===== config.mk =====
export PLATFORM = asap7
export DESIGN_NAME = uart_rx_frame_check_flat
export DESIGN_NICKNAME = d
export VERILOG_FILES = /design/src/rtl/uart_rx_pkg.sv /design/src/rtl/uart_rx_frame_check_if.sv /design/src/rtl/uart_rx_frame_check_sat_counter.sv /design/src/rtl/uart_rx_frame_check.sv /design/src/flat_wrapper.sv
export SDC_FILE = /design/constraint.sdc
export NUM_CORES = 1
export LEC_CHECK = 0
export ABC_CLOCK_PERIOD_IN_PS = 371
export BUFFER_PORTS_ARGS = -buffer_cell BUFx2_ASAP7_75t_R
export CORE_UTILIZATION = 52
export CORNER = WC
export DETAILED_ROUTE_END_ITERATION = 10
export HOLD_SLACK_MARGIN = 12.0
export PLACE_DENSITY_LB_ADDON = 0.25
export SLEW_MARGIN = 20
export SYNTH_ARGS = -nofsm -noshare
export SYNTH_HDL_FRONTEND = slang
export SYNTH_SLANG_ARGS = --single-unit
export TNS_END_PERCENT = 20

===== constraint.sdc =====
# times in ps, capacitances in fF
create_clock -name CLK -period 371 [get_ports CLK]
set_input_delay 55.65 -clock CLK [delete_from_list [all_inputs] [get_ports CLK]]
set_output_delay 55.65 -clock CLK [all_outputs]
set_load 2 [all_outputs]

===== src/rtl/uart_rx_pkg.sv =====
// Shared types for the UART RX frame checker: parity-mode encodings, FSM
// states and the expected-parity-bit helper.
package uart_rx_pkg;

    // Runtime parity mode as presented on PAR_TYP.
    typedef enum logic [1:0] {
        PAR_EVEN  = 2'b00,
        PAR_ODD   = 2'b01,
        PAR_MARK  = 2'b10,
        PAR_SPACE = 2'b11
    } par_typ_e;

    // Frame-level FSM states.
    typedef enum logic [1:0] {
        ST_IDLE   = 2'b00,
        ST_DATA   = 2'b01,
        ST_PARITY = 2'b10,
        ST_STOP   = 2'b11
    } state_e;

    // Parity bit the transmitter should have sent, given the XOR of the data bits.
    function automatic logic expected_par_bit(input par_typ_e typ, input logic run_par);
        logic exp_bit;
        case (typ)
            PAR_EVEN:  exp_bit = run_par;
            PAR_ODD:   exp_bit = ~run_par;
            PAR_MARK:  exp_bit = 1'b1;
            default:   exp_bit = 1'b0;
        endcase
        return exp_bit;
    endfunction

endpackage


===== src/rtl/uart_rx_frame_check_if.sv =====
// Bit-sampler to frame-checker link: strobes towards the checker, the
// decoded word and its flags back towards the consumer.
interface uart_rx_frame_check_if #(
    parameter int DATA_WIDTH = 8
);
    logic                  start_det;
    logic                  bit_strb;
    logic                  sampled_bit;
    logic                  abort;
    logic [DATA_WIDTH-1:0] P_DATA;
    logic                  data_valid;
    logic                  par_error;
    logic                  stp_error;

    // Sampler side: drives strobes, observes the decoded frame.
    modport master (
        output start_det, bit_strb, sampled_bit, abort,
        input  P_DATA, data_valid, par_error, stp_error
    );

    // Checker side: consumes strobes, produces the decoded frame.
    modport slave (
        input  start_det, bit_strb, sampled_bit, abort,
        output P_DATA, data_valid, par_error, stp_error
    );
endinterface


===== src/rtl/uart_rx_frame_check_sat_counter.sv =====
// Saturating event counter; a clear coinciding with an increment yields 1.
module sat_counter #(
    parameter int CNT_WIDTH = 8
) (
    input  logic                 clk,
    input  logic                 rst,
    input  logic                 inc,
    input  logic                 clr,
    output logic [CNT_WIDTH-1:0] cnt
);
    localparam logic [CNT_WIDTH-1:0] CNT_MAX = '1;

    logic [CNT_WIDTH-1:0] cnt_q, cnt_d;

    // Next count: clear first, then apply the increment; hold at the ceiling.
    always_comb begin
        if (clr) begin
            cnt_d = inc ? CNT_WIDTH'(1) : '0;
        end else if (inc && (cnt_q != CNT_MAX)) begin
            cnt_d = cnt_q + CNT_WIDTH'(1);
        end else begin
            cnt_d = cnt_q;
        end
    end

    // Count register with synchronous reset.
    always_ff @(posedge clk) begin
        // NOTE: state is updated with <= so every flop samples pre-edge values.
        if (rst) cnt_q <= '0;
        else     cnt_q <= cnt_d;
    end

    assign cnt = cnt_q;

endmodule


===== src/rtl/uart_rx_frame_check.sv =====
// Per-frame UART RX checker: deserialises LSB-first data from sampler
// strobes, checks parity and stop bits, presents the word for one cycle
// and keeps saturating parity/stop error counters.
module uart_rx_frame_check
    import uart_rx_pkg::*;
#(
    parameter int DATA_WIDTH = 8,
    parameter int CNT_WIDTH  = 8
) (
    input  logic                  CLK,
    input  logic                  RST,
    input  logic                  PAR_EN,
    input  logic [1:0]            PAR_TYP,
    input  logic                  STOP_2,
    input  logic                  cnt_clr,
    uart_rx_frame_check_if.slave  rx,
    output logic                  busy,
    output logic [CNT_WIDTH-1:0]  par_err_cnt,
    output logic [CNT_WIDTH-1:0]  stp_err_cnt
);
    localparam int IDX_W = $clog2(DATA_WIDTH);
    localparam logic [IDX_W-1:0] IDX_LAST = IDX_W'(DATA_WIDTH - 1);

    state_e                state_q,       state_d;
    logic                  par_en_q,      par_en_d;
    par_typ_e              par_typ_q,     par_typ_d;
    logic                  stop_2_q,      stop_2_d;
    logic [IDX_W-1:0]      idx_q,         idx_d;
    logic [DATA_WIDTH-1:0] shift_q,       shift_d;
    logic                  run_par_q,     run_par_d;
    logic                  par_err_acc_q, par_err_acc_d;
    logic                  stp_err_acc_q, stp_err_acc_d;
    logic                  stop_cnt_q,    stop_cnt_d;
    logic [DATA_WIDTH-1:0] p_data_q,      p_data_d;
    logic                  data_valid_q,  data_valid_d;
    logic                  par_error_q,   par_error_d;
    logic                  stp_error_q,   stp_error_d;

    logic                  stp_err_now;

    // Next-state, datapath and frame-completion logic.
    always_comb begin
        // NOTE: every signal gets a default first so no path infers a latch.
        state_d       = state_q;
        par_en_d      = par_en_q;
        par_typ_d     = par_typ_q;
        stop_2_d      = stop_2_q;
        idx_d         = idx_q;
        shift_d       = shift_q;
        run_par_d     = run_par_q;
        par_err_acc_d = par_err_acc_q;
        stp_err_acc_d = stp_err_acc_q;
        stop_cnt_d    = stop_cnt_q;
        p_data_d      = p_data_q;
        par_error_d   = par_error_q;
        stp_error_d   = stp_error_q;
        data_valid_d  = 1'b0;
        stp_err_now   = stp_err_acc_q | ~rx.sampled_bit;

        if (rx.abort && (state_q != ST_IDLE)) begin
            // Drop the frame; delivered word, flags and counters stay untouched.
            state_d = ST_IDLE;
        end else begin
            case (state_q)
                ST_IDLE: begin
                    // A strobe coinciding with start_det belongs to the start bit.
                    if (rx.start_det) begin
                        state_d       = ST_DATA;
                        par_en_d      = PAR_EN;
                        par_typ_d     = par_typ_e'(PAR_TYP);
                        stop_2_d      = STOP_2;
                        idx_d         = '0;
                        run_par_d     = 1'b0;
                        par_err_acc_d = 1'b0;
                        stp_err_acc_d = 1'b0;
                        stop_cnt_d    = 1'b0;
                    end
                end
                ST_DATA: begin
                    if (rx.bit_strb) begin
                        shift_d   = {rx.sampled_bit, shift_q[DATA_WIDTH-1:1]};
                        run_par_d = run_par_q ^ rx.sampled_bit;
                        idx_d     = idx_q + IDX_W'(1);
                        if (idx_q == IDX_LAST) begin
                            state_d = par_en_q ? ST_PARITY : ST_STOP;
                        end
                    end
                end
                ST_PARITY: begin
                    if (rx.bit_strb) begin
                        par_err_acc_d = rx.sampled_bit != expected_par_bit(par_typ_q, run_par_q);
                        state_d       = ST_STOP;
                    end
                end
                ST_STOP: begin
                    if (rx.bit_strb) begin
                        if (!stop_2_q || stop_cnt_q) begin
                            state_d      = ST_IDLE;
                            data_valid_d = 1'b1;
                            p_data_d     = shift_q;
                            par_error_d  = par_err_acc_q;
                            stp_error_d  = stp_err_now;
                        end else begin
                            stop_cnt_d    = 1'b1;
                            stp_err_acc_d = stp_err_now;
                        end
                    end
                end
                default: state_d = ST_IDLE;
            endcase
        end
    end

    // State and datapath registers, all cleared by synchronous reset.
    always_ff @(posedge CLK) begin
        if (RST) begin
            state_q       <= ST_IDLE;
            par_en_q      <= 1'b0;
            par_typ_q     <= PAR_EVEN;
            stop_2_q      <= 1'b0;
            idx_q         <= '0;
            // NOTE: the shift register is reset too, so P_DATA and debug views start at a known 0.
            shift_q       <= '0;
            run_par_q     <= 1'b0;
            par_err_acc_q <= 1'b0;
            stp_err_acc_q <= 1'b0;
            stop_cnt_q    <= 1'b0;
            p_data_q      <= '0;
            data_valid_q  <= 1'b0;
            par_error_q   <= 1'b0;
            stp_error_q   <= 1'b0;
        end else begin
            state_q       <= state_d;
            par_en_q      <= par_en_d;
            par_typ_q     <= par_typ_d;
            stop_2_q      <= stop_2_d;
            idx_q         <= idx_d;
            shift_q       <= shift_d;
            run_par_q     <= run_par_d;
            par_err_acc_q <= par_err_acc_d;
            stp_err_acc_q <= stp_err_acc_d;
            stop_cnt_q    <= stop_cnt_d;
            p_data_q      <= p_data_d;
            data_valid_q  <= data_valid_d;
            par_error_q   <= par_error_d;
            stp_error_q   <= stp_error_d;
        end
    end

    // Error counters advance in the cycle the flagged word is presented.
    sat_counter #(.CNT_WIDTH(CNT_WIDTH)) u_par_cnt (
        .clk (CLK),
        .rst (RST),
        .inc (data_valid_q & par_error_q),
        .clr (cnt_clr),
        .cnt (par_err_cnt)
    );

    sat_counter #(.CNT_WIDTH(CNT_WIDTH)) u_stp_cnt (
        .clk (CLK),
        .rst (RST),
        .inc (data_valid_q & stp_error_q),
        .clr (cnt_clr),
        .cnt (stp_err_cnt)
    );

    assign rx.P_DATA     = p_data_q;
    assign rx.data_valid = data_valid_q;
    assign rx.par_error  = par_error_q;
    assign rx.stp_error  = stp_error_q;
    assign busy          = (state_q != ST_IDLE);

endmodule


===== src/flat_wrapper.sv =====
// flat-port wrapper written by rule: the top's interface ports become plain ports
module uart_rx_frame_check_flat import uart_rx_pkg::*;
#(
    parameter int DATA_WIDTH = 8,
    parameter int CNT_WIDTH  = 8
)
  (CLK, RST, PAR_EN, PAR_TYP, STOP_2, cnt_clr, busy, par_err_cnt, stp_err_cnt, rx_start_det, rx_bit_strb, rx_sampled_bit, rx_abort, rx_P_DATA, rx_data_valid, rx_par_error, rx_stp_error);
  uart_rx_frame_check_if #(.DATA_WIDTH(DATA_WIDTH)) rx_i ();
  input  logic CLK;
  input  logic RST;
  input  logic PAR_EN;
  input  logic [1:0] PAR_TYP;
  input  logic STOP_2;
  input  logic cnt_clr;
  output logic busy;
  output logic [CNT_WIDTH-1:0] par_err_cnt;
  output logic [CNT_WIDTH-1:0] stp_err_cnt;
  input wire logic [$bits(rx_i.start_det)-1:0] rx_start_det;
  input wire logic [$bits(rx_i.bit_strb)-1:0] rx_bit_strb;
  input wire logic [$bits(rx_i.sampled_bit)-1:0] rx_sampled_bit;
  input wire logic [$bits(rx_i.abort)-1:0] rx_abort;
  output wire logic [$bits(rx_i.P_DATA)-1:0] rx_P_DATA;
  output wire logic [$bits(rx_i.data_valid)-1:0] rx_data_valid;
  output wire logic [$bits(rx_i.par_error)-1:0] rx_par_error;
  output wire logic [$bits(rx_i.stp_error)-1:0] rx_stp_error;
  assign rx_i.start_det = rx_start_det;
  assign rx_i.bit_strb = rx_bit_strb;
  assign rx_i.sampled_bit = rx_sampled_bit;
  assign rx_i.abort = rx_abort;
  assign rx_P_DATA = rx_i.P_DATA;
  assign rx_data_valid = rx_i.data_valid;
  assign rx_par_error = rx_i.par_error;
  assign rx_stp_error = rx_i.stp_error;
  uart_rx_frame_check #(.DATA_WIDTH(DATA_WIDTH), .CNT_WIDTH(CNT_WIDTH)) u_core (.CLK(CLK), .RST(RST), .PAR_EN(PAR_EN), .PAR_TYP(PAR_TYP), .STOP_2(STOP_2), .cnt_clr(cnt_clr), .rx(rx_i), .busy(busy), .par_err_cnt(par_err_cnt), .stp_err_cnt(stp_err_cnt));
endmodule

# [Yosys cells after proc, flatten, opt, wreduce, memory -nomap -nowiden]
# Cells that the tools add are included.
[totals] wordCells=99 in_bits=11 reg_bits=48
[classes] n_addsub=3 n_bitwise=9 n_eq_ne=16 mux=33 reduce_logical=22
[op_table] operator="$mux W8" count=4
[op_table] operator="$add A8 B1 Y8 const B" count=2
[op_table] operator="$ne A8 B8 Y1 const B" count=2
[op_table] operator="$mux W1" count=14
[op_table] operator="$mux W2" count=6
[op_table] operator="$reduce_and A4 Y1" count=3
[op_table] operator="$reduce_bool A2 Y1" count=6
[op_table] operator="$ne A2 B2 Y1 const B" count=5
[op_table] operator="$pmux W1 S2" count=4
[op_table] operator="$pmux W2 S4" count=1
[op_table] operator="$eq A2 B2 Y1 const B" count=3
[op_table] operator="$mux W3" count=2
[op_table] operator="$pmux W3 S2" count=1
[op_table] operator="$reduce_and A3 Y1" count=2
[op_table] operator="$reduce_and A6 Y1" count=1
[op_table] operator="$not A1 Y1" count=5
[op_table] operator="$reduce_and A5 Y1" count=1
[op_table] operator="$eq A2 B1 Y1 const B" count=2
[op_table] operator="$logic_not A2 Y1" count=2
[op_table] operator="$ne A2 B1 Y1 const B" count=2
[op_table] operator="$reduce_or A4 Y1" count=1
[op_table] operator="$add A3 B1 Y3 const B" count=1
[op_table] operator="$eq A3 B3 Y1 const B" count=1
[op_table] operator="$logic_and A1 B1 Y1" count=3
[op_table] operator="other kinds (8)" count=9

# [Logic depth before layout (Yosys ltp)]
# Gate-level depths: netlist (run 1).
[depth] ltp_word=8 depth_mapped=7

# [Cells and area by module]
# A second synthesis (run 1) with hierarchy kept.
[unflattened] hier_cells=284 area_unflattened_um2=35.356
[by_module_without_submodules] mod="uart_rx_frame_check" cells_per_inst=188 area_per_inst_um2=23.401 instances=1 seq_area_each_um2=9.331
[by_module_without_submodules] mod="sat_counter" cells_per_inst=48 area_per_inst_um2=5.978 instances=2 seq_area_each_um2=2.333

# [Worst setup path before layout (run 1)]
# Ideal clock, no wire load.
[synth_timing] path_type="reg-to-reg" start="reg u_core.u_stp_cnt.cnt_q[0], in the netlist u_core.u_stp_cnt.cnt[0]" end="reg u_core.u_stp_cnt.cnt_q[6], in the netlist u_core.u_stp_cnt.cnt[6]" arrival_ps=388.8 n_path_buf=2 setup_ps=7.9 slack_ps=-25.8 period_less_slack_ps=396.8 path_stages_with_launch=7 cell_sequence="DFFHQNx1 -> OR4x1 -> BUFx3 -> OR3x1 -> OR3x1 -> OA211x2 -> BUFx6f"
[synth_via] elab_chain_cells=3 elab_cells_between_ends=6
[synth_lines] item="from (decl)" line_no="uart_rx_frame_check_sat_counter.sv:13" rtl="logic [CNT_WIDTH-1:0] cnt_q, cnt_d;"
[synth_lines] item="from (signal assigned)" line_no="uart_rx_frame_check_sat_counter.sv:30" rtl="else cnt_q <= cnt_d;"
[synth_lines] item="$add A8 B1 Y8 or $ne A8 B8 Y1 (tied branches)" line_no="uart_rx_frame_check_sat_counter.sv:20, uart_rx_frame_check_sat_counter.sv:19"
[synth_lines] item="$mux W8 or $logic_and A1 B1 Y1 (tied branches)" line_no="uart_rx_frame_check_sat_counter.sv:19" rtl="end else if (inc && (cnt_q != CNT_MAX)) begin"
[synth_lines] item="$mux W8 or $reduce_bool A2 Y1 (tied branches)"
# Parallel ways exist; a longest one is shown, timed or not. The select of a mux whose other input is x is not followed.
# A chain may end at the register's enable or synchronous reset.

# [Worst setup path in the final report (run 1)]
[layout_timing] start="reg u_core.u_par_cnt.cnt_q[3], in the netlist u_core.u_par_cnt.cnt[3]" end="reg u_core.u_par_cnt.cnt_q[2], in the netlist u_core.u_par_cnt.cnt[2]"
[layout_via] elab_chain_cells=3
[layout_lines] item="from (decl)" line_no="uart_rx_frame_check_sat_counter.sv:13"
[layout_lines] item="from (signal assigned)" line_no="uart_rx_frame_check_sat_counter.sv:30"
[layout_lines] item="$ne A8 B8 Y1" line_no="uart_rx_frame_check_sat_counter.sv:19"
[layout_lines] item="$logic_and A1 B1 Y1" line_no="uart_rx_frame_check_sat_counter.sv:19"
[layout_lines] item="$reduce_bool A2 Y1 (no source line)"
# No other way between the ends.

==> flow_summary.json, run 1 <==
{
  "dp_hpwl_um": 425,
  "die_w_um": 10.2,
  "maxSlewViolCount": 0,
  "filler_cell_count": 357,
  "grt-ovfl-total": 0,
  "status": "completed",
  "grt_pass1_wl_um": 925,
  "hold_viol_final": 0,
  "clock-root-buffer": "BUFx2",
  "grt_pass1_vias": 2203,
  "yosys_warnings": 1,
  "cp-end-kind": "register",
  "start_util_pct": 53.2,
  "wl_m4_um": 42,
  "drtAntennaViolNets": 0,
  "wl_um": 566,
  "grt_setup_unrepaired": "no",
  "nets": 326,
  "cts_sinks": 48,
  "ys_seq_area_share_pct": 39.9,
  "avgViaCountPerCell": 6.41,
  "cts_tree": "built",
  "synth_cells": 287,
  "drcViolationCount": 0,
  "leakagePower_nw": 508,
  "placed_area_um2": 37.4,
  "relSlewSlack_pct": 58.1,
  "dp_cells": 359,
  "layout.cells.non_filler": 374,
  "crit_start": "u_core.u_par_cnt.cnt[3]",
  "via_count": 2399,
  "numCtsBuffers": 5,
  "htree_levels": 2,
  "path_clk_slew_ps": 63,
  "grt.total_usage_pct": 6.88,
  "die_y_um": 10.2,
  "max_freq_ghz": 2.75,
  "critPathKind": "reg2reg",
  "synth.distinct_cells": 26,
  "hold_slack_ps": 17.3,
  "row_count": 30,
  "die_area_um2": 104,
  "synth.largest_area_cell": "DFFHQNx1",
  "area_growth_syn_to_layout_pct": 9.76,
  "min-delay-start": "RST",
  "drive_gt1_share_pct": 41.1,
  "period_needed_ps": 363,
  "io_pins": 39,
  "wl_m3_um": 280,
  "cts_buffer_depth": 2,
  "diodes": 0,
  "highest_layer": "M5",
  "mostFrequentLayoutCells": "63 x BUFx2, 48 x DFFHQNx1, 47 x INVx1, 31 x OA211x2, 21 x OR3x1",
  "drt_iter0_markers": 38,
  "hold_path_class": "in2reg",
  "synth-seq-cells": 48,
  "ir_drop_v": 0.00148,
  "drv.max_cap_violation_count": 0,
  "rr_worst_depth": 4,
  "syn_nets": 298,
  "yosysTopAreaCellShare_pct": 39.9,
  "wl_per_cell_um": 1.51,
  "hold_path_depth": 3,
  "arrival_ps": 432,
  "clkLatencyLatePin_ps": 82,
  "r2r_start": "u_core.u_par_cnt.cnt[3]",
  "grt_max_degree": 22,
  "tightestPinTransition_ps": 134,
  "cp-start-kind": "register",
  "synthTopCellsByArea": "DFFHQNx1 40%, OA211x2 10%, BUFx2 6.8%",
  "power_density_mw_per_mm2": 5050,
  "cp_data_required_time_ps": 440,
  "synth.avg_cell_area_um2": 0.122,
  "setup-violations-final": 0,
  "post-route-period-util_pct": 97.9,
  "layout_commonest_cell": "BUFx2",
  "cp_max_fo": 6,
  "setup_tns_ps": 0,
  "final_cell_area_um2": 38.5,
  "fin_skew_ps": 7.58,
  "drtPass1Iterations": 3,
  "coreArea_um2": 66.0,
  "wl_m2_um": 225,
  "synthesis.area_um2": 35.1,
  "gp_congestion": 0.552,
  "portBuffers": 38
}
-- path summary, 6_finish.rpt --
check	endpoint	slack [ps]
max	u_core.u_par_cnt.cnt[2]	8
min	u_core.par_err_acc_q	17
max reg2reg	u_core.u_par_cnt.cnt[2]	8
min reg2reg	u_core.u_par_cnt.cnt[7]	83
-- sequential cells by signal, indices dropped and copies added (netlist names) --
name,flops
u_core.par_typ_q,2
u_core.u_stp_cnt.cnt,8
u_core.stop_cnt_q,1
u_core.run_par_q,1
u_core.par_err_acc_q,1
u_core.state_q,2
u_core.rx.par_error,1
u_core.rx.P_DATA,8
u_core.rx.stp_error,1
u_core.par_en_q,1
u_core.shift_q,8
u_core.stp_err_acc_q,1
u_core.u_par_cnt.cnt,8
u_core.rx.data_valid,1
u_core.idx_q,3
u_core.stop_2_q,1
-- final cells by class --
| cell class | instances | area [µm²] | share of cell area [%] |
|---|---|---|---|
| Sequential cell | 48 | 14.0 | 36.3 |
| Clock buffer | 5 | 0.365 | 0.946 |
| Inverter | 47 | 2.06 | 5.33 |
| Timing Repair Buffer | 63 | 4.67 | 12.1 |
| Tap cell | 60 | 1.75 | 4.54 |
| Clock inverter | 1 | 0.0729 | 0.189 |
| Multi-Input combinational cell | 150 | 15.6 | 40.6 |
-- cells by family (layout without fill, tap and decap cells) --
kind of cell | Yosys count | after routing | synth area share [%]
buffers and inverters | 89 | 116 | 15.8
flip-flops | 48 | 48 | 39.9
XOR/XNOR | 4 | 4 | 1.83
AO/OA/AOI/OAI | 64 | 64 | 20.8
AND/OR/NAND/NOR | 82 | 82 | 21.7
-- metal layers --
layer	track usage [%]	vias up
M5	1.88	0
M1	-	983
M6	0	0
M7	0	-
M3	14.1	107
M4	2.52	24
M2	14.9	1285
-- repair_timing --
action / 4_1_cts / 5_1_grt
gates resized for setup: 2 / 2
endpoints found under the hold margin: 3 / 6
hold buffers: 1 / 5
endpoints found under the setup margin: 11 / 1
setup buffers: 0 / 3
-- worst max-delay path: stages, from the launching register on --
cell and delay, ps:
DFFHQNx1 100, OR5x1 108, OA211x2 67, XNOR2x2 46
AND2x2 28
-- through the flow --
step                      total power, mW  util, %  setup slack, ps
after global routing                0.200     58.4             1.44
after CTS                           0.194     57.4             2.04
final                               0.195     58.4             7.83
after detailed placement            0.151     56.6          -0.0328
after global placement              0.150     56.6             6.86
after floorplan                     0.149        -            -21.5
-- power breakdown --
part / switching [mW] / leakage [nW] / internal [mW]
sequential: 0.00175 / 123 / 0.123
combinational: 0.0112 / 380 / 0.0105
clock: 0.0357 / 5.78 / 0.0119
-- cell usage after synthesis --
cell type  number
OR4x2           1
OR2x4           2
AND4x1          4
BUFx2          33
OA21x2          8
BUFx6f          5
AO221x1         1
OA211x2        31
OR2x2           6
NOR2x1          9
XOR2x2          1
INVx1          47
OA221x2         1
OAI21x1        10
BUFx3           4
XNOR2x2         3
AO21x1          6
OR4x1           5
NOR3x1          2
AND3x1          7
DFFHQNx1       48
AND2x2          6
AOI21x1         7
OR5x1           3
OR3x1          21
NAND2x1        16
Power figures use the tool's default switching activity.
==> run 2: changes to the inputs <==
--- a/config.mk
+++ b/config.mk
@@ -9,9 +9,11 @@
 export BUFFER_PORTS_ARGS = -buffer_cell BUFx2_ASAP7_75t_R
 export CORE_UTILIZATION = 52
 export CORNER = WC
+export CTS_BUF_LIST = BUFx4_ASAP7_75t_R BUFx8_ASAP7_75t_R BUFx16f_ASAP7_75t_R
 export DETAILED_ROUTE_END_ITERATION = 10
 export HOLD_SLACK_MARGIN = 12.0
 export PLACE_DENSITY_LB_ADDON = 0.25
+export SETUP_SLACK_MARGIN = 20.0
 export SLEW_MARGIN = 20
 export SYNTH_ARGS = -nofsm -noshare
 export SYNTH_HDL_FRONTEND = slang
==> run 2 against run 1 <==
Sequential share of layout area fell by 0.069 points. Total power increased by 8.2%. Core utilization grew 0.11 points. Clock power increased by 36%. Hold slack improved by 2.3 ps. Global-route usage rose by 0.16 points. Worst setup slack improved by 13 ps. Die area did not move. Cell count down 1.1%. Critical endpoint unchanged.
==> flow_summary.json, run 2 (same netlist as run 1, synthesis figures left out) <==
{
  "status": "completed",
  "cp-end-kind": "register",
  "hold_slack_ps": 19.6,
  "power_density_mw_per_mm2": 5450,
  "setup_tns_ps": 0,
  "cts_tree": "built",
  "pwr-share-clk_pct": 30.8,
  "r2r_start": "u_core.u_par_cnt.cnt[4]",
  "nets": 320,
  "hold_path_class": "in2reg",
  "portBuffers": 38,
  "grt_setup_unrepaired": "yes",
  "setup-violations-final": 0,
  "clkLatencyLatePin_ps": 82,
  "grt_max_degree": 28,
  "cp_max_fo": 6,
  "numCtsBuffers": 5,
  "coreArea_um2": 66.0,
  "drive_gt1_share_pct": 40.6,
  "critPathKind": "reg2reg",
  "arrival_ps": 414,
  "drtAntennaViolNets": 0,
  "tightestPinTransition_ps": 128,
  "maxSlewViolCount": 0,
  "wl_m3_um": 272,
  "avgViaCountPerCell": 6.32,
  "gp_congestion": 0.523,
  "cts_sinks": 48,
  "cts_buffer_depth": 2,
  "cp-start-kind": "register",
  "grt.total_usage_pct": 7.04,
  "grt_pass1_wl_um": 950,
  "switching_share_pct": 23.7,
  "htree_levels": 2,
  "max_freq_ghz": 2.86,
  "hold_viol_final": 0,
  "ir_drop_v": 0.00180,
  "drt_iter0_markers": 78,
  "die_y_um": 10.2,
  "post-route-period-util_pct": 94.3,
  "drcViolationCount": 0,
  "fin_skew_ps": 5.75,
  "wl_um": 562,
  "power_switching_mw": 0.0499,
  "start_util_pct": 53.2,
  "rrSetupSlack_ps": 21,
  "cp_data_required_time_ps": 435,
  "leakagePower_nw": 516,
  "holdPathEnd": "u_core.par_typ_q[1]",
  "wl_m2_um": 229,
  "period_needed_ps": 350,
  "drv.max_cap_violation_count": 0,
  "clock-root-buffer": "BUFx4",
  "cell_internal_pwr_mw": 0.160,
  "min-delay-start": "PAR_TYP[1]",
  "dp_hpwl_um": 424,
  "die_w_um": 10.2,
  "row_count": 30,
  "die_area_um2": 104,
  "via_count": 2337,
  "path_clk_slew_ps": 40,
  "relSlewSlack_pct": 60.1,
  "pwr-share-seq_pct": 59.3,
  "io_pins": 39,
  "timing.rr.end": "u_core.u_par_cnt.cnt[2]",
  "layout_commonest_cell": "BUFx2",
  "hold_path_depth": 2,
  "wl_per_cell_um": 1.52,
  "power_frac_comb_pct": 9.9,
  "highest_layer": "M5",
  "grt-ovfl-total": 0,
  "drtPass1Iterations": 4,
  "mostFrequentLayoutCells": "51 x BUFx2, 48 x DFFHQNx1, 47 x INVx1, 31 x OA211x2, 21 x OR3x1",
  "wl_m4_um": 41,
  "diodes": 0,
  "area_growth_syn_to_layout_pct": 9.96,
  "rr_worst_depth": 4,
  "grt_pass1_vias": 2235
}
-- run 2: changes by cell type in the layout (fill, tap and decap cells not counted), sizes merged --
cell  change
BUF       -5
INV       +1
-- run 2: through the flow --
stage                     cell area [µm²]  total power [mW]  setup slack, ps  util [%]  std cells
after global routing                 38.6             0.216             15.1      58.5        370
final                                38.6             0.211             21.0      58.5        370
after CTS                            38.3             0.210             8.33      57.9        367
after global placement               37.3             0.150             13.1      56.5        358
after detailed placement             37.3             0.150             7.33      56.5        358
after floorplan                      35.2             0.149            -21.5         -        287
-- run 2: how the worst max path moves through the flow --
stage | from | slack (ps) | to | cells after the start
detailed placement | u_core.state_q[0] | 7 | u_core.rx.P_DATA[2] | 4
global placement | u_core.state_q[0] | 13 | u_core.rx.P_DATA[2] | 4
global route | u_core.state_q[0] | 15 | busy | 3
CTS | u_core.state_q[1] | 8 | busy | 3
floorplan | u_core.u_stp_cnt.cnt[0] | -22 | u_core.u_stp_cnt.cnt[6] | 6
finish | u_core.u_par_cnt.cnt[4] | 21 | u_core.u_par_cnt.cnt[2] | 4
-- run 2: per-layer routing --
metal,GRT usage [%],vias to the layer above
M7,0,-
M6,0,0
M5,2.21,0
M4,2.68,28
M3,13.8,91
M2,15.7,1245
M1,-,973
-- run 2: area by class of cell --
class,count,area [µm²]
fill,373,27.4
sequential,48,14.0
clock inverter,2,0.117
clock buffer,6,0.685
tap,60,1.75
timing repair buffer,57,4.36
inverter,47,2.06
multi-input combinational,150,15.7
-- run 2: power by group through the flow --
stage | sequential, mW | clock (mW) | combinational [mW]
2_1_floorplan | 0.130 | 0 | 0.0188
3_3_place_gp | 0.130 | 0 | 0.0201
3_5_place_dp | 0.130 | 0 | 0.0203
4_1_cts | 0.125 | 0.0650 | 0.0206
5_1_grt | 0.125 | 0.0687 | 0.0220
6_report | 0.125 | 0.0648 | 0.0208
-- run 2: worst max-delay path: stages, from the launching register on --
cell	delay (ps)
DFFHQNx1	89
OR5x1	103
OA211x2	66
XNOR2x2	46
AND2x2	28
-- run 2: timing repair --
action | 4_1_cts | 5_1_grt
pin swaps | 0 | 4
hold buffers | 1 | 0
endpoints found under the hold margin | 3 | 0
setup endpoints to repair | 14 | 14
gates resized for setup | 1 | 5
setup buffers | 0 | 3
==> run 3: changes to the inputs <==
--- a/config.mk
+++ b/config.mk
@@ -7,6 +7,7 @@
 export LEC_CHECK = 0
 export ABC_CLOCK_PERIOD_IN_PS = 371
 export BUFFER_PORTS_ARGS = -buffer_cell BUFx2_ASAP7_75t_R
+export CORE_ASPECT_RATIO = 0.6
 export CORE_UTILIZATION = 52
 export CORNER = WC
 export CTS_BUF_LIST = BUFx4_ASAP7_75t_R BUFx8_ASAP7_75t_R BUFx16f_ASAP7_75t_R
==> run 3 against run 2 <==
Critical path depth unchanged. Sequential power about the same. Design area increased by 1.3%. Clock skew decreased by 0.15 ps. Combinational power increased by 8%. Total power increased by 15%. Hold slack got worse by 3.9 ps. Core utilization increased by 1.1 points. Maximum frequency decreased by 0.76%. Worst setup slack got worse by 2.7 ps. Cell count decreased by 2.4%. Critical path type is now reg2out. Largest power group unchanged.
==> flow_summary.json, run 3 (same netlist as run 1, synthesis figures left out) <==
{
  "status": "completed",
  "post-route-period-util_pct": 95.1,
  "hold_viol_final": 0,
  "wl_um": 585,
  "fin_skew_ps": 5.60,
  "cp_max_fo": 3,
  "maxSlewViolCount": 0,
  "avgViaCountPerCell": 6.67,
  "diodes": 0,
  "cts_buffer_depth": 2,
  "relSlewSlack_pct": 58.9,
  "fin_util_pct": 59.5,
  "clock-root-buffer": "BUFx4",
  "setup-violations-final": 0,
  "layout_commonest_cell": "BUFx2",
  "area_growth_syn_to_layout_pct": 11.4,
  "portBuffers": 38,
  "die_area_um2": 105,
  "crit_path_max_incr_delay_ps": 95,
  "io_pins": 39,
  "start_util_pct": 53.4,
  "grt_pass1_wl_um": 963,
  "drt_iter0_markers": 75,
  "multi_input_area_um2": 15.7,
  "critPathKind": "reg2out",
  "filler_cell_count": 360,
  "ir_drop_v": 0.00373,
  "drive_gt1_share_pct": 41.6,
  "die_y_um": 8.37,
  "row_count": 23,
  "via_count": 2407,
  "coreArea_um2": 65.7,
  "dp_hpwl_um": 435,
  "crit_path_top_delay_cell": "DFFHQNx1",
  "cp-start-kind": "register",
  "cpMostUsedCell": "BUFx3",
  "path_cells": "BUFx3, NAND2x2, BUFx3, BUFx3",
  "hold_slack_ps": 15.7,
  "htree_levels": 2,
  "tightestPinTransition_ps": 132,
  "cp-end-kind": "output pin",
  "leakagePower_nw": 535,
  "arrival_ps": 297,
  "cp_data_required_time_ps": 315,
  "clkLatencyLatePin_ps": 84,
  "regArea_um2": 14.0,
  "drcViolationCount": 0,
  "period_needed_ps": 353,
  "gp_congestion": 0.505,
  "hold_path_class": "in2reg",
  "drtAntennaViolNets": 0,
  "numCtsBuffers": 5,
  "total_power_mw": 0.242,
  "path_clk_slew_ps": 42,
  "drtPass1Iterations": 2,
  "setup_tns_ps": 0,
  "grt_setup_unrepaired": "yes",
  "grt-ovfl-total": 0,
  "grt_pass1_vias": 2177,
  "drv.max_cap_violation_count": 0,
  "nets": 325,
  "die_w_um": 12.6,
  "cts_tree": "built",
  "max_freq_ghz": 2.84,
  "power_density_mw_per_mm2": 6180,
  "cts_sinks": 48,
  "grt_max_degree": 29,
  "mostFrequentLayoutCells": "57 x BUFx2, 48 x DFFHQNx1, 47 x INVx1, 31 x OA211x2, 21 x OR3x1",
  "wl_per_cell_um": 1.62,
  "grt.total_usage_pct": 7.06
}
[run 3: cell types whose count changed in the layout (fill, tap and decap cells not counted)]
cell,before,now
AO21x2,1,0
NAND2x1,16,15
BUFx3,4,3
INVx2,2,0
AO21x1,5,6
BUFx2,51,57
BUFx16f,0,2
NAND2x2,0,1
[run 3: metrics by stage]
stage / cell area (µm²) / instances / worst slack, ps
2_1_floorplan: 35.2 / 287 / -21.5
3_3_place_gp: 37.1 / 346 / 10.1
3_5_place_dp: 37.1 / 346 / 0.903
4_1_cts: 38.7 / 356 / 2.57
5_1_grt: 39.1 / 361 / 8.18
6_report: 39.1 / 361 / 18.3
[run 3: repair_timing]
| item | 4_1_cts | 5_1_grt |
|---|---|---|
| setup buffers | 1 | 4 |
| endpoints found under the hold margin | 3 | 1 |
| setup endpoints to repair | 13 | 16 |
| resized for setup | 3 | 4 |
| hold buffers | 1 | 1 |
[run 3: where the power goes]
group          leakage, nW  switching (mW)  internal, mW  total (mW)
Combinational          387          0.0113        0.0107      0.0224
Clock                 25.7          0.0403        0.0545      0.0949
Sequential             123         0.00161         0.123       0.125
Total                  535          0.0532         0.188       0.242
[run 3: area by class of cell]
cell class / instances / area share, %
clock buffers: 8 / 3.39
inverters: 47 / 5.25
multi-input cells: 150 / 40.1
flip-flops and latches: 48 / 35.8
well taps: 46 / 3.43
repair buffers: 62 / 12.0
[run 3: metal layers]
| layer | vias up | global-route usage (%) | routed length [µm] |
|---|---|---|---|
| M1 | 983 | - | - |
| M2 | 1279 | 18.1 | 272 |
| M3 | 118 | 11.4 | 237 |
| M4 | 27 | 2.67 | 52 |
| M5 | 0 | 2.67 | 22 |
| M6 | 0 | 0 | 0 |
| M7 | - | 0 | 0 |
[run 3: worst paths after layout]
check	startpoint	end	slack [ps]	cells past startpoint
worst max-delay path	u_core.state_q[0]	busy	18	4
worst min-delay path	PAR_TYP[0]	u_core.par_typ_q[0]	16	2
worst max register to register	u_core.state_q[1]	u_core.idx_q[0]	22	6
worst min register to register	u_core.u_par_cnt.cnt[7]	u_core.u_par_cnt.cnt[7]	84	1
[run 3: critical path: cells and delay by family (launching register included)]
kind	cells	cell delay, ps
buffers and inverters	3	98
DFF	1	95
and+or+nand+nor	1	19
